--- src/rtl/lcd_pkg.sv ---
// Shared definitions for the HD44780 character LCD driver.
// Holds the controller and per-byte phase encodings, the HD44780 command
// bytes, the ASCII glyphs used to build a frame and the opcode mnemonic table.
// No ports; imported by lcd_hd44780_driver and bin_to_bcd17.
package lcd_pkg;

    // Controller states
    localparam logic [2:0] S_PWRUP = 3'd0;
    localparam logic [2:0] S_INIT  = 3'd1;
    localparam logic [2:0] S_IDLE  = 3'd2;
    localparam logic [2:0] S_CONV  = 3'd3;
    localparam logic [2:0] S_WRITE = 3'd4;
    localparam logic [2:0] S_DONE  = 3'd5;

    // Micro-phases of a single bus transfer
    localparam logic [1:0] P_SETUP = 2'd0;
    localparam logic [1:0] P_EHIGH = 2'd1;
    localparam logic [1:0] P_HOLD  = 2'd2;

    // HD44780 commands
    localparam logic [7:0] CMD_FUNC_SET = 8'h38;
    localparam logic [7:0] CMD_DISP_ON  = 8'h0C;
    localparam logic [7:0] CMD_CLEAR    = 8'h01;
    localparam logic [7:0] CMD_ENTRY    = 8'h06;
    localparam logic [7:0] CMD_LINE1    = 8'h80;
    localparam logic [7:0] CMD_LINE2    = 8'hC0;

    // ASCII glyphs
    localparam logic [7:0] ASCII_SPACE = 8'h20;
    localparam logic [7:0] ASCII_LBR   = 8'h5B;
    localparam logic [7:0] ASCII_RBR   = 8'h5D;
    localparam logic [7:0] ASCII_PLUS  = 8'h2B;
    localparam logic [7:0] ASCII_MINUS = 8'h2D;
    localparam logic [7:0] ASCII_ZERO  = 8'h30;
    localparam logic [7:0] ASCII_A     = 8'h41;
    localparam logic [7:0] ASCII_X     = 8'h78;

    // Mnemonics indexed by opcode; entry 0 is the rightmost word
    localparam logic [7:0][31:0] MNEMONIC_TABLE = {
        "DPY ", "CLR ", "MUL ", "SUBI", "SUB ", "ADDI", "ADD ", "LOAD"
    };

    // One byte on the LCD bus together with its register-select level
    typedef struct packed {
        logic       rs;
        logic [7:0] data;
    } xfer_t;

    // Character pos (0 = leftmost) of the mnemonic for opcode op
    function automatic logic [7:0] mnemonic_char(input logic [2:0] op, input logic [1:0] pos);
        logic [31:0] word;
        logic [7:0]  ch;
        word = MNEMONIC_TABLE[op];
        case (pos)
            2'd0:    ch = word[31:24];
            2'd1:    ch = word[23:16];
            2'd2:    ch = word[15:8];
            default: ch = word[7:0];
        endcase
        return ch;
    endfunction

endpackage

--- src/rtl/bin_to_bcd17.sv ---
// Iterative double-dabble converter, 17-bit binary magnitude to 5 BCD digits.
// A start pulse loads the operand (1 cycle), then 17 shift cycles follow;
// done pulses for one cycle together with the final digits, which then stay
// on bcd until the next start.
// Ports:
//   clk, reset   clock and synchronous active-high reset
//   start        one-cycle request, samples bin
//   bin[16:0]    magnitude to convert
//   done         one-cycle pulse, bcd valid from this cycle on
//   bcd[19:0]    digits, [19:16] = ten-thousands ... [3:0] = units
module bin_to_bcd17 (
    input  logic        clk,
    input  logic        reset,
    input  logic        start,
    input  logic [16:0] bin,
    output logic        done,
    output logic [19:0] bcd
);
    import lcd_pkg::*;

    // Upper 20 bits accumulate digits, lower 17 hold the bits still to shift in
    logic [36:0] sh_q, sh_d;
    logic [4:0]  cnt_q, cnt_d;
    logic        busy_q, busy_d;
    logic        done_q, done_d;
    logic [36:0] adj;

    function automatic logic [3:0] add3(input logic [3:0] d);
        return (d >= 4'd5) ? d + 4'd3 : d;
    endfunction

    // Each busy cycle corrects digits >= 5 and shifts one bit into the BCD field
    always_comb begin
        sh_d   = sh_q;
        cnt_d  = cnt_q;
        busy_d = busy_q;
        done_d = 1'b0;
        adj    = {add3(sh_q[36:33]), add3(sh_q[32:29]), add3(sh_q[28:25]),
                  add3(sh_q[24:21]), add3(sh_q[20:17]), sh_q[16:0]};
        if (start) begin
            sh_d   = {20'd0, bin};
            cnt_d  = 5'd0;
            busy_d = 1'b1;
        end else if (busy_q) begin
            sh_d  = {adj[35:0], 1'b0};
            cnt_d = cnt_q + 5'd1;
            if (cnt_q == 5'd16) begin
                busy_d = 1'b0;
                done_d = 1'b1;
            end
        end
    end

    always_ff @(posedge clk) begin
        if (reset) begin
            sh_q   <= '0;
            cnt_q  <= '0;
            busy_q <= 1'b0;
            done_q <= 1'b0;
        end else begin
            sh_q   <= sh_d;
            cnt_q  <= cnt_d;
            busy_q <= busy_d;
            done_q <= done_d;
        end
    end

    assign done = done_q;
    assign bcd  = sh_q[36:17];

endmodule

--- src/rtl/lcd_hd44780_driver.sv ---
// HD44780 character LCD driver for the CPU display stage.
// Runs the power-up initialisation, then on each refresh request formats a
// 2x16 frame (mnemonic, register address, signed decimal value) and writes
// it over the 8-bit bus with timed E strobes.
// Optional macro LCD_HEX_EN: adds "0x" plus 4 hex digits of the raw value at
// line-2 chars 7-12; without it those chars are spaces.
// Ports:
//   clk, reset        clock and synchronous active-high reset
//   sinal_start       one-cycle refresh request
//   entrada_op[2:0]   opcode, entrada_end[3:0] register, entrada_valor[15:0] value
//   saida_dados[7:0]  LCD data bus, lcd_rs command/char select, lcd_rw = 0, lcd_e strobe
//   ocupado           high while initialising or refreshing
//   pronto            one-cycle pulse when a refresh completes
module lcd_hd44780_driver #(
    parameter int T_PWRUP  = 750000,
    parameter int T_E_HIGH = 25,
    parameter int T_CMD    = 2000,
    parameter int T_CLR    = 82000
) (
    input  logic        clk,
    input  logic        reset,
    input  logic        sinal_start,
    input  logic [2:0]  entrada_op,
    input  logic [3:0]  entrada_end,
    input  logic [15:0] entrada_valor,
    output logic [7:0]  saida_dados,
    output logic        lcd_rs,
    output logic        lcd_rw,
    output logic        lcd_e,
    output logic        ocupado,
    output logic        pronto
);
    import lcd_pkg::*;

    // One shared down-the-phase timer, wide enough for the longest wait
    localparam int TW = $clog2(T_PWRUP + T_CLR + T_CMD + T_E_HIGH + 1);
    localparam logic [TW-1:0] PWRUP_LAST = TW'(T_PWRUP - 1);
    localparam logic [TW-1:0] EHIGH_LAST = TW'(T_E_HIGH - 1);
    localparam logic [TW-1:0] CMD_LAST   = TW'(T_CMD - 1);
    localparam logic [TW-1:0] CLR_LAST   = TW'(T_CLR - 1);

    logic [2:0]    state_q, state_d;
    logic [1:0]    phase_q, phase_d;
    logic [TW-1:0] timer_q, timer_d;
    logic [5:0]    idx_q, idx_d;
    logic          pending_q, pending_d;
    logic [2:0]    op_q, op_d;
    logic [3:0]    addr_q, addr_d;
    logic [15:0]   val_q, val_d;
    logic [7:0]    data_q, data_d;
    logic          rs_q, rs_d;
    logic          e_q, e_d;
    logic          pronto_q, pronto_d;
    logic          conv_start_q, conv_start_d;

    logic          conv_done;
    logic [19:0]   bcd;
    logic [16:0]   mag;
    logic [TW-1:0] hold_last;
    logic          load;
    logic          capture;
    xfer_t         xb;

    // Computed at 17 bits so that -32768 has a representable magnitude
    assign mag = val_q[15] ? (17'd0 - {1'b1, val_q}) : {1'b0, val_q};

    bin_to_bcd17 u_bcd (
        .clk   (clk),
        .reset (reset),
        .start (conv_start_q),
        .bin   (mag),
        .done  (conv_done),
        .bcd   (bcd)
    );

    function automatic xfer_t init_byte(input logic [5:0] i);
        xfer_t x;
        x.rs = 1'b0;
        case (i)
            6'd0, 6'd1: x.data = CMD_FUNC_SET;
            6'd2:       x.data = CMD_DISP_ON;
            6'd3:       x.data = CMD_CLEAR;
            default:    x.data = CMD_ENTRY;
        endcase
        return x;
    endfunction

    function automatic logic [7:0] line1_char(input logic [3:0] c);
        logic [7:0] ch;
        case (c)
            4'd0, 4'd1, 4'd2, 4'd3: ch = mnemonic_char(op_q, c[1:0]);
            4'd5:    ch = ASCII_LBR;
            4'd6:    ch = addr_q[3] ? ASCII_ZERO + 8'd1 : ASCII_ZERO;
            4'd7:    ch = addr_q[2] ? ASCII_ZERO + 8'd1 : ASCII_ZERO;
            4'd8:    ch = addr_q[1] ? ASCII_ZERO + 8'd1 : ASCII_ZERO;
            4'd9:    ch = addr_q[0] ? ASCII_ZERO + 8'd1 : ASCII_ZERO;
            4'd10:   ch = ASCII_RBR;
            default: ch = ASCII_SPACE;
        endcase
        return ch;
    endfunction

`ifdef LCD_HEX_EN
    function automatic logic [7:0] hex_char(input logic [3:0] n);
        return (n < 4'd10) ? ASCII_ZERO + {4'd0, n} : ASCII_A + {4'd0, n} - 8'd10;
    endfunction
`endif

    function automatic logic [7:0] line2_char(input logic [3:0] c);
        logic [7:0] ch;
        case (c)
            4'd0:    ch = val_q[15] ? ASCII_MINUS : ASCII_PLUS;
            4'd1:    ch = ASCII_ZERO + {4'd0, bcd[19:16]};
            4'd2:    ch = ASCII_ZERO + {4'd0, bcd[15:12]};
            4'd3:    ch = ASCII_ZERO + {4'd0, bcd[11:8]};
            4'd4:    ch = ASCII_ZERO + {4'd0, bcd[7:4]};
            4'd5:    ch = ASCII_ZERO + {4'd0, bcd[3:0]};
`ifdef LCD_HEX_EN
            4'd7:    ch = ASCII_ZERO;
            4'd8:    ch = ASCII_X;
            4'd9:    ch = hex_char(val_q[15:12]);
            4'd10:   ch = hex_char(val_q[11:8]);
            4'd11:   ch = hex_char(val_q[7:4]);
            4'd12:   ch = hex_char(val_q[3:0]);
`endif
            default: ch = ASCII_SPACE;
        endcase
        return ch;
    endfunction

    // Frame order: line-1 address, 16 chars, line-2 address, 16 chars
    function automatic xfer_t write_byte(input logic [5:0] i);
        xfer_t x;
        if (i == 6'd0) begin
            x = '{rs: 1'b0, data: CMD_LINE1};
        end else if (i <= 6'd16) begin
            x = '{rs: 1'b1, data: line1_char(4'(i - 6'd1))};
        end else if (i == 6'd17) begin
            x = '{rs: 1'b0, data: CMD_LINE2};
        end else begin
            x = '{rs: 1'b1, data: line2_char(4'(i - 6'd18))};
        end
        return x;
    endfunction

    // Next-state logic; data and RS are loaded on entry to SETUP so they are
    // already valid on the bus during the SETUP cycle and stay put until the
    // next byte is loaded
    always_comb begin
        state_d      = state_q;
        phase_d      = phase_q;
        timer_d      = timer_q;
        idx_d        = idx_q;
        pending_d    = pending_q;
        op_d         = op_q;
        addr_d       = addr_q;
        val_d        = val_q;
        data_d       = data_q;
        rs_d         = rs_q;
        e_d          = e_q;
        pronto_d     = 1'b0;
        conv_start_d = 1'b0;
        load         = 1'b0;
        capture      = 1'b0;
        xb           = '0;
        hold_last    = (!rs_q && data_q == CMD_CLEAR) ? CLR_LAST : CMD_LAST;

        // Requests arriving while busy collapse into one pending refresh
        if (sinal_start && state_q != S_IDLE) begin
            pending_d = 1'b1;
        end

        case (state_q)
            S_PWRUP: begin
                if (timer_q == PWRUP_LAST) begin
                    state_d = S_INIT;
                    phase_d = P_SETUP;
                    timer_d = '0;
                    idx_d   = 6'd0;
                    load    = 1'b1;
                end else begin
                    timer_d = timer_q + 1'b1;
                end
            end
            S_INIT, S_WRITE: begin
                case (phase_q)
                    P_SETUP: begin
                        e_d     = 1'b1;
                        phase_d = P_EHIGH;
                        timer_d = '0;
                    end
                    P_EHIGH: begin
                        if (timer_q == EHIGH_LAST) begin
                            e_d     = 1'b0;
                            phase_d = P_HOLD;
                            timer_d = '0;
                        end else begin
                            timer_d = timer_q + 1'b1;
                        end
                    end
                    P_HOLD: begin
                        if (timer_q == hold_last) begin
                            timer_d = '0;
                            phase_d = P_SETUP;
                            if (state_q == S_INIT && idx_q == 6'd4) begin
                                idx_d = 6'd0;
                                if (pending_q || sinal_start) begin
                                    capture = 1'b1;
                                end else begin
                                    state_d = S_IDLE;
                                end
                            end else if (state_q == S_WRITE && idx_q == 6'd33) begin
                                idx_d    = 6'd0;
                                state_d  = S_DONE;
                                pronto_d = 1'b1;
                            end else begin
                                idx_d = idx_q + 6'd1;
                                load  = 1'b1;
                            end
                        end else begin
                            timer_d = timer_q + 1'b1;
                        end
                    end
                    default: phase_d = P_SETUP;
                endcase
            end
            S_IDLE: begin
                if (sinal_start) begin
                    capture = 1'b1;
                end
            end
            S_CONV: begin
                if (conv_done) begin
                    state_d = S_WRITE;
                    phase_d = P_SETUP;
                    timer_d = '0;
                    idx_d   = 6'd0;
                    load    = 1'b1;
                end
            end
            S_DONE: begin
                if (pending_q || sinal_start) begin
                    capture = 1'b1;
                end else begin
                    state_d = S_IDLE;
                end
            end
            default: state_d = S_PWRUP;
        endcase

        // Starting a refresh always samples the inputs as they are now
        if (capture) begin
            op_d         = entrada_op;
            addr_d       = entrada_end;
            val_d        = entrada_valor;
            pending_d    = 1'b0;
            state_d      = S_CONV;
            conv_start_d = 1'b1;
        end

        if (load) begin
            xb     = (state_d == S_INIT) ? init_byte(idx_d) : write_byte(idx_d);
            data_d = xb.data;
            rs_d   = xb.rs;
        end
    end

    always_ff @(posedge clk) begin
        if (reset) begin
            state_q      <= S_PWRUP;
            phase_q      <= P_SETUP;
            timer_q      <= '0;
            idx_q        <= '0;
            pending_q    <= 1'b0;
            op_q         <= '0;
            addr_q       <= '0;
            val_q        <= '0;
            data_q       <= '0;
            rs_q         <= 1'b0;
            e_q          <= 1'b0;
            pronto_q     <= 1'b0;
            conv_start_q <= 1'b0;
        end else begin
            state_q      <= state_d;
            phase_q      <= phase_d;
            timer_q      <= timer_d;
            idx_q        <= idx_d;
            pending_q    <= pending_d;
            op_q         <= op_d;
            addr_q       <= addr_d;
            val_q        <= val_d;
            data_q       <= data_d;
            rs_q         <= rs_d;
            e_q          <= e_d;
            pronto_q     <= pronto_d;
            conv_start_q <= conv_start_d;
        end
    end

    assign saida_dados = data_q;
    assign lcd_rs      = rs_q;
    assign lcd_rw      = 1'b0;
    assign lcd_e       = e_q;
    assign ocupado     = (state_q != S_IDLE);
    assign pronto      = pronto_q;

endmodule
--- config.mk ---
export PLATFORM = ihp-sg13g2
export DESIGN_NAME = lcd_hd44780_driver
export DESIGN_NICKNAME = d
export VERILOG_FILES = /design/src/rtl/lcd_pkg.sv /design/src/rtl/bin_to_bcd17.sv /design/src/rtl/lcd_hd44780_driver.sv
export SDC_FILE = /design/constraint.sdc
export NUM_CORES = 1
export LEC_CHECK = 0
export BUFFER_PORTS_ARGS = -buffer_cell sg13g2_buf_2
export CAP_MARGIN = 0
export CORE_UTILIZATION = 45
export CTS_CLUSTER_DIAMETER = 50
export CTS_CLUSTER_SIZE = 7
export DETAILED_ROUTE_END_ITERATION = 10
export SYNTH_ARGS = -nofsm -noshare
export SYNTH_HDL_FRONTEND = slang
export SYNTH_HIERARCHICAL = 1
export SYNTH_SLANG_ARGS = --single-unit
--- constraint.sdc ---
create_clock -name clk -period 2.84 [get_ports clk]
set_input_delay 0.284 -clock clk [delete_from_list [all_inputs] [get_ports clk]]
set_output_delay 0.284 -clock clk [all_outputs]
set_load 0.02 [all_outputs]
--- ihp-sg13g2_excerpts/config.mk ---
# From ihp-sg13g2/config.mk (excerpt)
# A value set with ?= is a default, which the design's own settings replace.
export DONT_USE_CELLS += \
sg13g2_lgcp_1 \
sg13g2_sighold \
sg13g2_slgcp_1 \
sg13g2_dfrbp_2
export MIN_ROUTING_LAYER    ?= Metal2
export MAX_ROUTING_LAYER    ?= Metal5
--- ihp-sg13g2_excerpts/tech.lef ---
# From ihp-sg13g2/lef/sg13g2_tech.lef (excerpt)
LAYER Metal2
  TYPE ROUTING ;
  DIRECTION VERTICAL ;
  PITCH 0.48 ;
  WIDTH 0.20 ;
END Metal2
LAYER Metal3
  TYPE ROUTING ;
  DIRECTION HORIZONTAL ;
  PITCH 0.42 ;
  WIDTH 0.20 ;
END Metal3
LAYER Metal4
  TYPE ROUTING ;
  DIRECTION VERTICAL ;
  PITCH 0.48 ;
  WIDTH 0.20 ;
END Metal4
LAYER Metal5
  TYPE ROUTING ;
  DIRECTION HORIZONTAL ;
  PITCH 0.42 ;
  WIDTH 0.20 ;
END Metal5
# From ihp-sg13g2/lef/sg13g2_stdcell.lef (excerpt)
SITE CoreSite
  CLASS CORE ;
  SIZE 0.48 BY 3.78 ;
END CoreSite
--- ihp-sg13g2_excerpts/setRC.tcl ---
# From ihp-sg13g2/setRC.tcl (excerpt)
# kohm/um and pF/um, for estimates until the routed wires are extracted.
set_layer_rc -layer Metal2 -resistance 2.53519E-03 -capacitance 1.69121E-04
set_layer_rc -layer Metal3 -resistance 1.54329E-03 -capacitance 1.82832E-04
set_layer_rc -layer Metal4 -resistance 6.31424E-04 -capacitance 1.66454E-04
set_layer_rc -layer Metal5 -resistance 6.84051E-04 -capacitance 8.57431E-05
set_wire_rc -signal -resistance 2.07259E-03 -capacitance 1.73072E-04
set_wire_rc -clock -resistance 2.48603E-03 -capacitance 1.44812E-04
--- ihp-sg13g2_excerpts/cells.lib ---
/* Excerpt of the cell library that the flow read, with its values unchanged. It holds, for a
   selection of cell families, the type with the most total area after synthesis of run 1. Some
   cells of the worst setup path after synthesis of run 1 are included. Some of that path's arcs
   have their delay table, in full. Everything else is left out. */
/* ihp-sg13g2/lib/sg13g2_stdcell_typ_1p20V_25C.lib */
library (sg13g2_stdcell_typ_1p20V_25C) {
  delay_model : table_lookup;
  capacitive_load_unit (1,pf);
  leakage_power_unit : "1pW";
  time_unit : "1ns";
  voltage_unit : "1V";
  input_threshold_pct_fall : 50;
  input_threshold_pct_rise : 50;
  nom_temperature : 25;
  nom_voltage : 1.2;
  output_threshold_pct_fall : 50;
  output_threshold_pct_rise : 50;
  slew_lower_threshold_pct_fall : 20;
  slew_lower_threshold_pct_rise : 20;
  slew_upper_threshold_pct_fall : 80;
  slew_upper_threshold_pct_rise : 80;
  operating_conditions (sg13g2_stdcell_typ_1p20V_25C) {
    process : 1;
    temperature : 25;
    voltage : 1.2;
  }
  lu_table_template (TIMING_DELAY_7x7ds1) {
    variable_1 : input_net_transition;
    variable_2 : total_output_net_capacitance;
  }
  cell (sg13g2_a21oi_1) {
    area : 9.072;
    cell_leakage_power : 114.477;
    pin (Y) {
      direction : "output";
      function : "!((A1*A2)+B1)";
    }
    pin (A1) {
      direction : "input";
      capacitance : 0.00301392;
      rise_capacitance : 0.00298592;
      fall_capacitance : 0.00304192;
    }
    pin (A2) {
      direction : "input";
      capacitance : 0.00304949;
      rise_capacitance : 0.00309582;
      fall_capacitance : 0.00300316;
    }
    pin (B1) {
      direction : "input";
      capacitance : 0.00287829;
      rise_capacitance : 0.0029488;
      fall_capacitance : 0.00280779;
    }
  }
  cell (sg13g2_buf_4) {
    area : 14.5152;
    pin (X) {
      direction : "output";
      function : "A";
      timing () {
        related_pin : "A";
        timing_sense : positive_unate;
        timing_type : combinational;
        cell_rise (TIMING_DELAY_7x7ds1) {
          index_1 ("0.0186, 0.0966, 0.174, 0.3294, 0.6408, 1.263, 2.5074");
          index_2 ("0.001, 0.0936, 0.156, 0.2592, 0.432, 0.72, 1.2");
          values ( \
            "0.0708627, 0.146472, 0.190494, 0.262318, 0.382614, 0.582578, 0.915767", \
            "0.112562, 0.189354, 0.233147, 0.305124, 0.425221, 0.625319, 0.958699", \
            "0.142069, 0.221334, 0.264958, 0.336668, 0.456993, 0.657009, 0.989728", \
            "0.186016, 0.270647, 0.313167, 0.384914, 0.504516, 0.704125, 1.03711", \
            "0.250398, 0.343617, 0.387176, 0.458528, 0.576566, 0.774763, 1.10751", \
            "0.343592, 0.452729, 0.497676, 0.567669, 0.685707, 0.882699, 1.21466", \
            "0.476174, 0.609273, 0.659483, 0.731131, 0.84833, 1.04444, 1.3752" \
          );
        }
      }
    }
    pin (A) {
      direction : "input";
      capacitance : 0.00370215;
      rise_capacitance : 0.0038592;
      fall_capacitance : 0.00354511;
    }
  }
  cell (sg13g2_dfrbpq_1) {
    area : 48.9888;
    cell_leakage_power : 510.516;
    pin (Q) {
      direction : "output";
      function : "IQ";
    }
    pin (CLK) {
      direction : "input";
      capacitance : 0.00276968;
      rise_capacitance : 0.00296935;
      fall_capacitance : 0.00253673;
    }
    pin (D) {
      direction : "input";
      capacitance : 0.00141962;
      rise_capacitance : 0.00140953;
      fall_capacitance : 0.00142972;
    }
    pin (RESET_B) {
      direction : "input";
      capacitance : 0.00508666;
      rise_capacitance : 0.00509659;
      fall_capacitance : 0.00507838;
    }
    ff (IQ,IQN) {
      clear : "RESET_B'";
      clocked_on : "CLK";
      next_state : "D";
    }
  }
  cell (sg13g2_nand2_1) {
    area : 7.2576;
    cell_leakage_power : 81.2456;
    pin (Y) {
      direction : "output";
      function : "!(A*B)";
    }
    pin (A) {
      direction : "input";
      capacitance : 0.00288593;
      rise_capacitance : 0.00292764;
      fall_capacitance : 0.00284422;
    }
    pin (B) {
      direction : "input";
      capacitance : 0.00297812;
      rise_capacitance : 0.00309603;
      fall_capacitance : 0.0028602;
    }
  }
  cell (sg13g2_o21ai_1) {
    area : 9.072;
    pin (Y) {
      direction : "output";
      function : "!((A1+A2)*B1)";
      timing () {
        related_pin : "A1";
        timing_sense : negative_unate;
        timing_type : combinational;
        cell_fall (TIMING_DELAY_7x7ds1) {
          index_1 ("0.0186, 0.0966, 0.174, 0.3294, 0.6408, 1.263, 2.5074");
          index_2 ("0.001, 0.0234, 0.039, 0.0648, 0.108, 0.18, 0.3");
          values ( \
            "0.0463427, 0.141384, 0.206096, 0.312835, 0.491527, 0.788969, 1.28459", \
            "0.0732122, 0.176555, 0.241735, 0.348663, 0.527427, 0.824863, 1.32033", \
            "0.089886, 0.206298, 0.274053, 0.382101, 0.560917, 0.858647, 1.35448", \
            "0.11147, 0.254549, 0.329951, 0.444608, 0.626838, 0.925009, 1.42063", \
            "0.137592, 0.328458, 0.419869, 0.550991, 0.749079, 1.05726, 1.55546", \
            "0.166737, 0.433131, 0.552685, 0.716619, 0.949946, 1.29328, 1.81636", \
            "0.199399, 0.565233, 0.732938, 0.954609, 1.25187, 1.66783, 2.264" \
          );
        }
      }
    }
    pin (A1) {
      direction : "input";
      capacitance : 0.00337155;
      rise_capacitance : 0.00346418;
      fall_capacitance : 0.00327892;
    }
    pin (A2) {
      direction : "input";
      capacitance : 0.0033406;
      rise_capacitance : 0.00352754;
      fall_capacitance : 0.00315366;
    }
    pin (B1) {
      direction : "input";
      capacitance : 0.00320963;
      rise_capacitance : 0.00329962;
      fall_capacitance : 0.00311964;
    }
  }
}
### Cells and area after synthesis of run 1, for the excerpt's cell types

Instances and area:

| cell | number | area of all instances (um^2) |
|---|---|---|
| dfrbpq_1 | 128 | 6270.6 |
| nand2_1 | 138 | 1001.5 |
| a21oi_1 | 91 | 825.6 |
| o21ai_1 | 53 | 480.8 |
| buf_4 | 11 | 159.7 |
| other types (36) | 516 | 5455.0 |
| all cells | 937 | 14193.1 |

### Worst setup path after synthesis of run 1, arc by arc

OpenSTA, ideal clock, no wires.

| launch | value |
|---|---|
| kind | register to register |
| clock arrival at the launching flip-flop | 0.0000 ns |

Arcs:

| cell | pins | edges | input transition (ns) | output load (pF) | cell delay (ns) |
|---|---|---|---|---|---|
| dfrbpq_1 | CLK -> Q | rise -> fall | 0.0000 | 0.0253 | 0.2042 |
| nor4_1 | A -> Y | fall -> rise | 0.0842 | 0.0031 | 0.1627 |
| nand4_1 | C -> Y | rise -> fall | 0.1218 | 0.0100 | 0.1850 |
| mux2_1 | S -> X | fall -> rise | 0.1543 | 0.0039 | 0.1732 |
| buf_4 | A -> X | rise -> rise | 0.0371 | 0.0285 | 0.1033 |
| nand4_1 | B -> Y | rise -> fall | 0.0459 | 0.0030 | 0.0960 |
| a221oi_1 | B2 -> Y | fall -> rise | 0.0864 | 0.0087 | 0.2017 |
| buf_8 | A -> X | rise -> rise | 0.1789 | 0.0291 | 0.1309 |
| buf_4 | A -> X | rise -> rise | 0.0353 | 0.0447 | 0.1156 |
| buf_2 | A -> X | rise -> rise | 0.0610 | 0.0294 | 0.1202 |
| nand2b_1 | A_N -> Y | rise -> rise | 0.0711 | 0.0031 | 0.0807 |
| a21oi_1 | A2 -> Y | rise -> fall | 0.0305 | 0.0030 | 0.0567 |
| nor4_1 | B -> Y | fall -> rise | 0.0409 | 0.0035 | 0.1475 |
| o21ai_1 | A1 -> Y | rise -> fall | 0.1232 | 0.0014 | 0.0810 |

| at the end point | value |
|---|---|
| arrival | 1.8588 ns |
| data required time | 2.7148 ns |
| slack | 0.8560 ns |

==> key figures, run 1 <==
Logic synthesis
  – Most frequent cells after synthesis: nand2_1, dfrbpq_1, a21oi_1
  – Simple-Gate Fraction of Synth Area: 0.2665
  – Syn Inst Count: 937
  – Main combinational cell family by area after synthesis: simple AND/OR/NAND/NOR gates
  – Area contributors post-synth: dfrbpq_1, nand2_1, a21oi_1
  – XOR/XNOR Fraction of Synth Area: 0.04193
  – Synth Cell Area: 14190 µm²
  – Post-synthesis sequential area ratio: 0.4418
  – Count leader, synth: nand2_1
  – Yosys cell types: 41
  – Avg Inst Size Synth: 15.15 µm²
  – Post-synth top area cell: dfrbpq_1
  – Dominant synthesized flop cell: dfrbpq_1
  – Post-synthesis compound-gate area fraction: 0.1353
  – Mux contribution to synthesized area: 0.04883
  – Yosys warns: 4
  – Post-synth top area share: 0.4418
  – Yosys reg bits: 128

Power
  – Max IR drop VDD: 5180 µV
  – Part of the power in registers: 0.505
  – Leak Pwr: 962.0 nW
  – Clk pwr share: 0.482
  – Switching Fraction: 0.1467
  – P per Cell Area: 288.6 nW/µm²
  – Pint: 4.117 mW
  – Comb pwr share: 0.013
  – Psw: 708.2 µW

Clocking
  – Total CTS buffers: 49
  – Max clock buf depth: 3
  – Clock sinks: 128
  – Root Driver: buf_8
  – H-tree Lvls: 5
  – Clock Latency Late Sink: 0.37 ns
  – Post-CTS Setup Bufs: 0
  – Clock-pin slew on the worst setup and hold paths: 0.03 ns
  – CTS tree: built
  – Hold Buf Count CTS: 0
  – Post-CTS sizing: 0

Finish
  – # diodes: 0
  – Fin cells: 1148
  – Area occupied by multi-input gates: 6993 µm²
  – Final layout net count: 1176
  – Share of layout cells above drive strength 1: 0.09146
  – Register Area: 6271 µm²
  – Area grow syn2layout: 17.79%
  – Fillers: 1759

STA
  – Fmax: 402.4 MHz
  – Fin Setup TNS: 0 ns
  – Tightest Pin Transition: 0.4150 ns
  – Worst Clk Skew: 0.01018 ns
  – Max-fanout violation count: 1
  – Slew Limit Fails: 0
  – Slew margin rel.: 0.8345
  – RSZ-0062 raised after global routing: false
  – Final Hold Vio Count: 0
  – # setup viols final: 0
  – Hold_ws: 0.09403 ns
  – Tmin final: 2.485 ns
  – Fin crit share: 0.8750

Die
  – Die H: 212.6 µm
  – Ports: 39
  – Die W: 212.6 µm
  – Core Area: 30800 µm²
  – Starting Density: 0.4609
  – # Taps: 0
  – Row count: 46
  – Die area: 45200 µm²

GRT
  – Largest net degree at the start of global routing: 17
  – First-pass GRT wire length: 41150 µm
  – Vias in the first global route: 6789
  – GRT Max-Usage Layer: Metal2
  – GR Metal2 Demand/Resource: 0.1872
  – Initial antenna violation count: 0
  – Global route total overflow: 0
  – Metal3 Resource Use GR: 0.1263
  – Total GRT Usage: 0.07690
  – Metal4 Usage GRT: 0

Routing
  – DR vias: 6676
  – First-iteration detailed-routing DRC count: 318
  – Metal3 wire len: 11470 µm
  – Routed wl Metal4: 307 µm
  – DR DRC count: 0
  – Drt total wl: 25290 µm
  – Post-route ant nets: 0
  – Iteration count of the initial detailed-routing pass: 4
  – Routed vias/inst: 5.815
  – Routed length on Metal2: 13490 µm
  – WL per Instance: 22.03 µm

Critical path
  – CP max FO: 8
  – Startpoint Class: flip-flop
  – Worst EP required: 3.09 ns
  – Crit path DAT: 2.73 ns
  – CP Class: flip-flop to flip-flop
  – Crit path capture type: flip-flop

Run status
  – Failing checks: fanout limit
  – Outcome: complete, but fails checks

Place
  – Routability cong.: 0.4534
  – Post-Place Cells: 1099
  – Port-buffer cells: 37
  – HPWL after DPL: 19210 µm

Job
  – Max cap viols: 0

Hold path
  – Hold crit path type: input port to flip-flop
path summary, 6_finish.rpt:
| kind | start | end | slack, ns | depth (start not counted) |
|---|---|---|---|---|
| max reg2reg | saida_dados[1] | saida_dados[0] | 0.36 | 12 |
| min | entrada_valor[14] | val_q[14] | 0.09 | 3 |
| min reg2reg | addr_q[2] | addr_q[2] | 0.29 | 2 |
| max | saida_dados[1] | saida_dados[0] | 0.36 | 12 |
power groups by stage:
stage	Combinational [mW]	Sequential [mW]	Clock, mW
floorplan	0.0385	2.45	0
global placement	0.0612	2.45	0
detailed placement	0.0610	2.45	0
CTS	0.0613	2.43	2.36
global route	0.0720	2.43	2.45
finish	0.0629	2.44	2.33
per-layer routing:
metal,vias to the layer above,share of wire
Metal3,73,0.45
Metal1,3607,-
Metal5,-,0.00087
Metal4,2,0.012
Metal2,2994,0.53
cells in the final DEF, fill, tap and decap left out, types with 25 or more instances in the layout:
cell / n
tiehi: 128
a22oi_1: 25
mux2_1: 34
dfrbpq_1: 128
nand2b_1: 33
inv_1: 27
o21ai_1: 53
a21oi_1: 91
nand3_1: 34
buf_1: 65
nand2_1: 138
nor2_1: 79
buf_2: 39
buf_8: 33
stage by stage:
step	total power, mW	utilization	setup slack (ns)	area (µm²)
2_1_floorplan	2.491	-	0.8560	15120
3_5_place_dp	2.514	0.4941	0.3441	15220
6_report	4.826	0.5429	0.3550	16720
3_3_place_gp	2.514	0.4941	0.3946	15220
4_1_cts	4.855	0.5429	0.3433	16720
5_1_grt	4.960	0.5429	0.1104	16720
layout make-up:
class / count / area share
Clock buffer: 49 / 0.08996
Inverter: 30 / 0.01009
Multi-Input combinational cell: 706 / 0.4182
Sequential cell: 128 / 0.3750
Tie cell: 130 / 0.05643
Timing Repair Buffer: 105 / 0.05024
critical path: stages (launching register included):
cell	delay, ns
dfrbpq_1	0.19
nor4_1	0.19
nand4_1	0.27
mux2_1	0.22
buf_1	0.17
nand3_1	0.10
a221oi_1	0.22
buf_1	0.18
nand3_1	0.18
a221oi_1	0.32
nand2_1	0.12
nor4_2	0.15
nor4_1	0.06
kinds of logic (layout without fill, tap and decap cells):
family	after synthesis	count (layout)
simple gates	435	435
compound gates	194	194
flops	128	128
buf+inv	100	184
xor+xnor	41	41
mux	36	36
other cells	3	130
No activity file was read; power rests on OpenSTA's default activity.
==> run 2: changes to the inputs <==
Settings changed: CORE_ASPECT_RATIO set to 0.7, CTS_CLUSTER_SIZE 7 to not set, REMOVE_ABC_BUFFERS set to 1.
==> run 2 against run 1 <==
The run still ends with fanout limit unresolved. Sequential cell count is the same. Clock power barely moved. Global-route usage rose by 0.24 points.
==> key figures, run 2 (synthesized netlist as in run 1, its figures left out) <==
Job
  – Max cap viols: 0 (unchanged)

Finish
  – Final layout net count: 1175 (-0.085%)
  – Most common cell after layout, fill and taps aside: nand2_1
  – Share of layout cells above drive strength 1: 0.09154 (about the same)
  – # diodes: 0 (unchanged)
  – Fillers: 1734 (-1.4%)
  – Area grow syn2layout: 17.74% (about the same)
  – Final instance area: 16710 µm² (about the same)
  – Most frequent cells in the layout: nand2_1, dfrbpq_1, tiehi

Power
  – Tot Pwr: 4.835 mW (+0.18%)
  – Max IR drop VDD: 5633 µV (+8.7%)
  – P per Cell Area: 289.3 nW/µm² (+0.22%)
  – Leak Pwr: 934.2 nW (-2.9%)

STA
  – Setup WS post-layout: 0.3232 ns (-0.03183 ns)
  – Slew margin rel.: 0.7921 (-0.04244)
  – Fmax: 397.3 MHz (-1.3%)
  – # setup viols final: 0 (unchanged)
  – Worst Clk Skew: 0.007454 ns (-0.002724 ns)
  – Final Hold Vio Count: 0 (unchanged)
  – Tmin final: 2.517 ns (+0.03183 ns)
  – Slew Limit Fails: 0 (unchanged)
  – Fin Setup TNS: 0 ns (unchanged)
  – RSZ-0062 raised after global routing: false
  – Max-fanout violation count: 1 (unchanged)
  – Fin crit share: 0.8862 (+0.01121)
  – Hold_ws: 0.08782 ns (-0.006214 ns)
  – Tightest Pin Transition: 0.5214 ns (+0.1064 ns)

Clocking
  – Max clock buf depth: 3 (unchanged)
  – Post-CTS sizing: 0 (unchanged)
  – CTS tree: built
  – Total CTS buffers: 49 (unchanged)
  – H-tree Lvls: 5 (unchanged)
  – Post-CTS Setup Bufs: 0 (unchanged)
  – Clock Latency Late Sink: 0.37 ns (about the same)
  – Hold Buf Count CTS: 0 (unchanged)
  – Clock sinks: 128 (unchanged)
  – Clock-pin slew on the worst setup and hold paths: 0.03 ns (about the same)
  – Root Driver: buf_8

Hold path
  – Hold endpoint: val_q[2]
  – Hold path startpoint: entrada_valor[2]
  – Hold crit path type: input port to flip-flop
  – Hold Crit Depth: 3 (unchanged)

Critical path
  – Crit path DAT: 2.76 ns (+0.03 ns)
  – Register-to-register setup slack: 0.32 ns (-0.03 ns)
  – Crit path capture type: flip-flop
  – R2R Path Start: timer_q[0]
  – Reg2reg end: saida_dados[0]
  – CP max FO: 8 (unchanged)
  – FF-to-FF path depth: 11 (-1)
  – Worst EP required: 3.08 ns (about the same)
  – CP Class: flip-flop to flip-flop
  – Startpoint Class: flip-flop

Place
  – Port-buffer cells: 37 (unchanged)
  – Routability cong.: 0.4777 (+5.4%)
  – HPWL after DPL: 20080 µm (+4.5%)
  – Placed Area: 15210 µm² (about the same)
  – Pre-CTS WS: 0.3999 ns (+0.05579 ns)

GRT
  – Largest net degree at the start of global routing: 17 (unchanged)
  – First-pass GRT wire length: 42440 µm (+3.1%)
  – Total GRT Usage: 0.07929 (+0.002398)
  – Global route total overflow: 0 (unchanged)
  – Initial antenna violation count: 0 (unchanged)
  – Vias in the first global route: 7181 (+5.8%)

Routing
  – First-iteration detailed-routing DRC count: 298 (-6.3%)
  – WL per Instance: 22.86 µm (+3.8%)
  – Routed length on Metal2: 12080 µm (-10%)
  – Post-route ant nets: 0 (unchanged)
  – Routed vias/inst: 5.792 (-0.41%)
  – Iteration count of the initial detailed-routing pass: 5 (+1)
  – Metal3 wire len: 13760 µm (+20%)
  – Drt total wl: 26230 µm (+3.7%)
  – DR vias: 6643 (-0.49%)
  – Routed wl Metal4: 363 µm (+18%)
  – DR DRC count: 0 (unchanged)

Die
  – Ports: 39 (unchanged)
  – Die W: 247.3 µm (+16%)
  – Die H: 183.6 µm (-14%)
  – Die area: 45400 µm² (+0.44%)
  – # Taps: 0 (unchanged)
  – Row count: 38 (-17%)
  – Starting Density: 0.4668 (+0.005940)
  – Core Area: 30410 µm² (-1.3%)

Run status
  – Outcome: complete, but fails checks
  – Failing checks: fanout limit
-- run 2: where the power goes --
| group | switching, mW | total [mW] | internal [mW] |
|---|---|---|---|
| combinational | 0.0441 | 0.0625 | 0.0183 |
| sequential | 0.00280 | 2.44 | 2.43 |
| clock | 0.670 | 2.34 | 1.67 |
| total | 0.717 | 4.83 | 4.12 |
-- run 2: per-stage QoR --
| stage | util | std cells |
|---|---|---|
| 3_5_place_dp | 0.5002 | 1098 |
| 3_3_place_gp | 0.5002 | 1098 |
| 5_1_grt | 0.5496 | 1147 |
| 6_report | 0.5496 | 1147 |
| 2_1_floorplan | - | 994 |
| 4_1_cts | 0.5496 | 1147 |
-- run 2: worst max-delay path by stage --
stage	startpoint	end	slack [ns]	depth (start not counted)
after floorplan	saida_dados[1]	saida_dados[0]	-0.04	10
after detailed placement	timer_q[0]	saida_dados[0]	0.40	11
after global placement	saida_dados[3]	saida_dados[6]	0.40	13
after global routing	timer_q[0]	saida_dados[0]	0.07	11
after CTS	timer_q[0]	saida_dados[0]	0.39	11
final	timer_q[0]	saida_dados[0]	0.32	11
-- run 2: worst max-delay path, stage by stage (launching register included) --
cell and delay, ns:
dfrbpq_1 0.23, nand3_1 0.21, or4_1 0.31, nor2_1 0.15
nand4_1 0.15, a221oi_1 0.47, buf_4 0.26, nor2b_2 0.07
a221oi_1 0.21, nand2_1 0.12, nor4_2 0.16, nor4_1 0.06
-- run 2: area by class of cell --
| type | count | area [µm²] | area share |
|---|---|---|---|
| repair buffers | 104 | 832.8 | 0.04983 |
| inverters | 30 | 168.7 | 0.01010 |
| multi-input cells | 706 | 6993 | 0.4184 |
| clock buffers | 49 | 1504 | 0.09000 |
| flip-flops and latches | 128 | 6271 | 0.3752 |
| tie cells | 130 | 943.5 | 0.05645 |
-- run 2: per-layer routing --
layer / share of wire / vias up / track usage
Metal3: 0.52 / 80 / 0.1532
Metal2: 0.46 / 2962 / 0.1640
Metal1: - / 3597 / -
Metal4: 0.014 / 4 / 0
Metal5: 0.00084 / - / 0
==> run 3: changes to the inputs <==
Settings changed: CORE_ASPECT_RATIO 0.7 to not set.
==> run 3 against run 2 <==
The flow still finishes with violations (fanout limit). First-iteration DRC count grew 31%. Clock-buffer cell count is the same. Critical path depth grew 2.
==> key figures, run 3 (synthesized netlist as in run 1, its figures left out) <==
Clocking
  – Clock Latency Late Sink: 0.37 ns (about the same)
  – Max clock buf depth: 3 (unchanged)
  – Root Driver: buf_8
  – Clock-pin slew on the worst setup and hold paths: 0.02 ns (about the same)
  – Post-CTS sizing: 0 (unchanged)
  – Hold Buf Count CTS: 0 (unchanged)
  – CTS tree: built
  – Post-CTS Setup Bufs: 0 (unchanged)
  – H-tree Lvls: 5 (unchanged)
  – Total CTS buffers: 49 (unchanged)
  – Clock sinks: 128 (unchanged)

Power
  – Comb pwr share: 0.013 (about the same)
  – Psw: 715.4 µW (-0.17%)
  – Leak Pwr: 963.0 nW (+3.1%)
  – Switching Fraction: 0.1480 (-0.0002064)
  – Part of the power in registers: 0.504 (about the same)
  – Tot Pwr: 4.833 mW (about the same)
  – Max IR drop VDD: 5814 µV (+3.2%)
  – Pint: 4.117 mW (about the same)
  – Clk pwr share: 0.483 (about the same)
  – P per Cell Area: 289.2 nW/µm² (about the same)

Die
  – Core Area: 30800 µm² (+1.3%)
  – Die area: 45200 µm² (-0.44%)
  – # Taps: 0 (unchanged)
  – Ports: 39 (unchanged)
  – Starting Density: 0.4609 (-0.005940)
  – Die H: 212.6 µm (+16%)
  – Row count: 46 (+21%)
  – Die W: 212.6 µm (-14%)

GRT
  – Initial antenna violation count: 0 (unchanged)
  – Largest net degree at the start of global routing: 17 (unchanged)
  – First-pass GRT wire length: 41350 µm (-2.6%)
  – Total GRT Usage: 0.07761 (-0.001687)
  – Vias in the first global route: 6788 (-5.5%)
  – Global route total overflow: 0 (unchanged)

Critical path
  – Worst setup endpoint: saida_dados[1]
  – Register-to-register setup slack: 0.39 ns (+0.07 ns)
  – CP Class: flip-flop to flip-flop
  – Startpoint Class: flip-flop
  – CP max FO: 8 (unchanged)
  – Reg2reg end: saida_dados[1]
  – Crit path DAT: 2.69 ns (-0.07 ns)
  – FF-to-FF path depth: 13 (+2)
  – CP startpoint: timer_q[1]
  – R2R Path Start: timer_q[1]
  – Worst EP required: 3.09 ns (about the same)
  – Crit path capture type: flip-flop

Routing
  – Routed wl Metal4: 469 µm (+29%)
  – Routed vias/inst: 5.835 (+0.75%)
  – Iteration count of the initial detailed-routing pass: 6 (+1)
  – First-iteration detailed-routing DRC count: 389 (+31%)
  – DR vias: 6681 (+0.57%)
  – Metal3 wire len: 11380 µm (-17%)
  – Drt total wl: 25560 µm (-2.5%)
  – WL per Instance: 22.32 µm (-2.4%)
  – Routed length on Metal2: 13710 µm (+13%)
  – Post-route ant nets: 0 (unchanged)
  – DR DRC count: 0 (unchanged)

Hold path
  – Hold crit path type: input port to flip-flop
  – Hold path startpoint: entrada_valor[3]

STA
  – Final Hold Vio Count: 0 (unchanged)
  – Tmin final: 2.446 ns (-0.07052 ns)
  – Slew Limit Fails: 0 (unchanged)
  – Worst Clk Skew: 0.005806 ns (-0.001648 ns)
  – # setup viols final: 0 (unchanged)
  – Slew margin rel.: 0.8263 (+0.03423)
  – Tightest Pin Transition: 0.4355 ns (-0.08583 ns)
  – Max-fanout violation count: 1 (unchanged)
  – Fmax: 408.8 MHz (+2.9%)
  – Hold_ws: 0.09133 ns (+0.003513 ns)
  – RSZ-0062 raised after global routing: false
  – Fin crit share: 0.8614 (-0.02483)

Finish
  – Final Core Density: 0.5427 (-0.006936)
  – Most common cell after layout, fill and taps aside: nand2_1
  – Area grow syn2layout: 17.76% (about the same)
  – # diodes: 0 (unchanged)
  – Final layout net count: 1173 (-0.17%)
  – Most frequent cells in the layout: nand2_1, dfrbpq_1, tiehi
  – Share of layout cells above drive strength 1: 0.09258 (+0.001033)

Run status
  – Failing checks: fanout limit
  – Outcome: complete, but fails checks

Place
  – Routability cong.: 0.4805 (+0.59%)
  – HPWL after DPL: 19060 µm (-5.1%)
  – Port-buffer cells: 37 (unchanged)

Job
  – Max cap viols: 0 (unchanged)
[run 3: power by group through the flow]
stage | sequential [mW] | clock (mW) | combinational, mW
6_report | 2.44 | 2.34 | 0.0621
3_5_place_dp | 2.45 | 0 | 0.0599
3_3_place_gp | 2.45 | 0 | 0.0600
5_1_grt | 2.43 | 2.46 | 0.0722
2_1_floorplan | 2.45 | 0 | 0.0297
4_1_cts | 2.43 | 2.37 | 0.0602
[run 3: area by class of cell]
type	instances	area [µm²]
inverter	30	168.7
multi-input combinational	706	6993
sequential	128	6271
timing repair buffer	102	834.6
fill	1756	14080
tie	130	943.5
clock buffer	49	1504
[run 3: worst min path at each step]
stage / to / slack [ns] / cells past startpoint
2_1_floorplan: addr_q[0] / 0.27 / 2
3_3_place_gp: u_bcd/sh_q[17] / 0.29 / 2
3_5_place_dp: u_bcd/sh_q[17] / 0.29 / 2
4_1_cts: addr_q[3] / 0.07 / 3
5_1_grt: val_q[5] / 0.06 / 3
6_report: val_q[3] / 0.09 / 3
[run 3: stage by stage]
stage	instances	setup TNS, ns	setup slack (ns)	area (µm²)
finish	1145	0	0.3937	16710
global placement	1096	0	0.4467	15210
global route	1145	0	0.1057	16710
floorplan	994	-0.04758	-0.03617	14380
CTS	1145	0	0.4198	16710
detailed placement	1096	0	0.4423	15210
[run 3: layer usage]
| layer | part of all wire | track usage | vias to the layer above |
|---|---|---|---|
| Metal1 | - | - | 3595 |
| Metal2 | 0.54 | 0.1936 | 2992 |
| Metal3 | 0.45 | 0.1231 | 94 |
| Metal4 | 0.018 | 0.0009788 | 0 |
| Metal5 | 0 | 0 | - |
[run 3: critical path: stages (launching register included)]
cell and delay [ns]:
dfrbpq_1 0.21, nand3_1 0.21, or4_1 0.31, nor2_1 0.14
nand4_1 0.15, a221oi_1 0.41, buf_8 0.19, buf_1 0.08
buf_2 0.12, nor2_1 0.07, a22oi_1 0.09, nor2_1 0.05
a221oi_1 0.21, o21ai_1 0.09
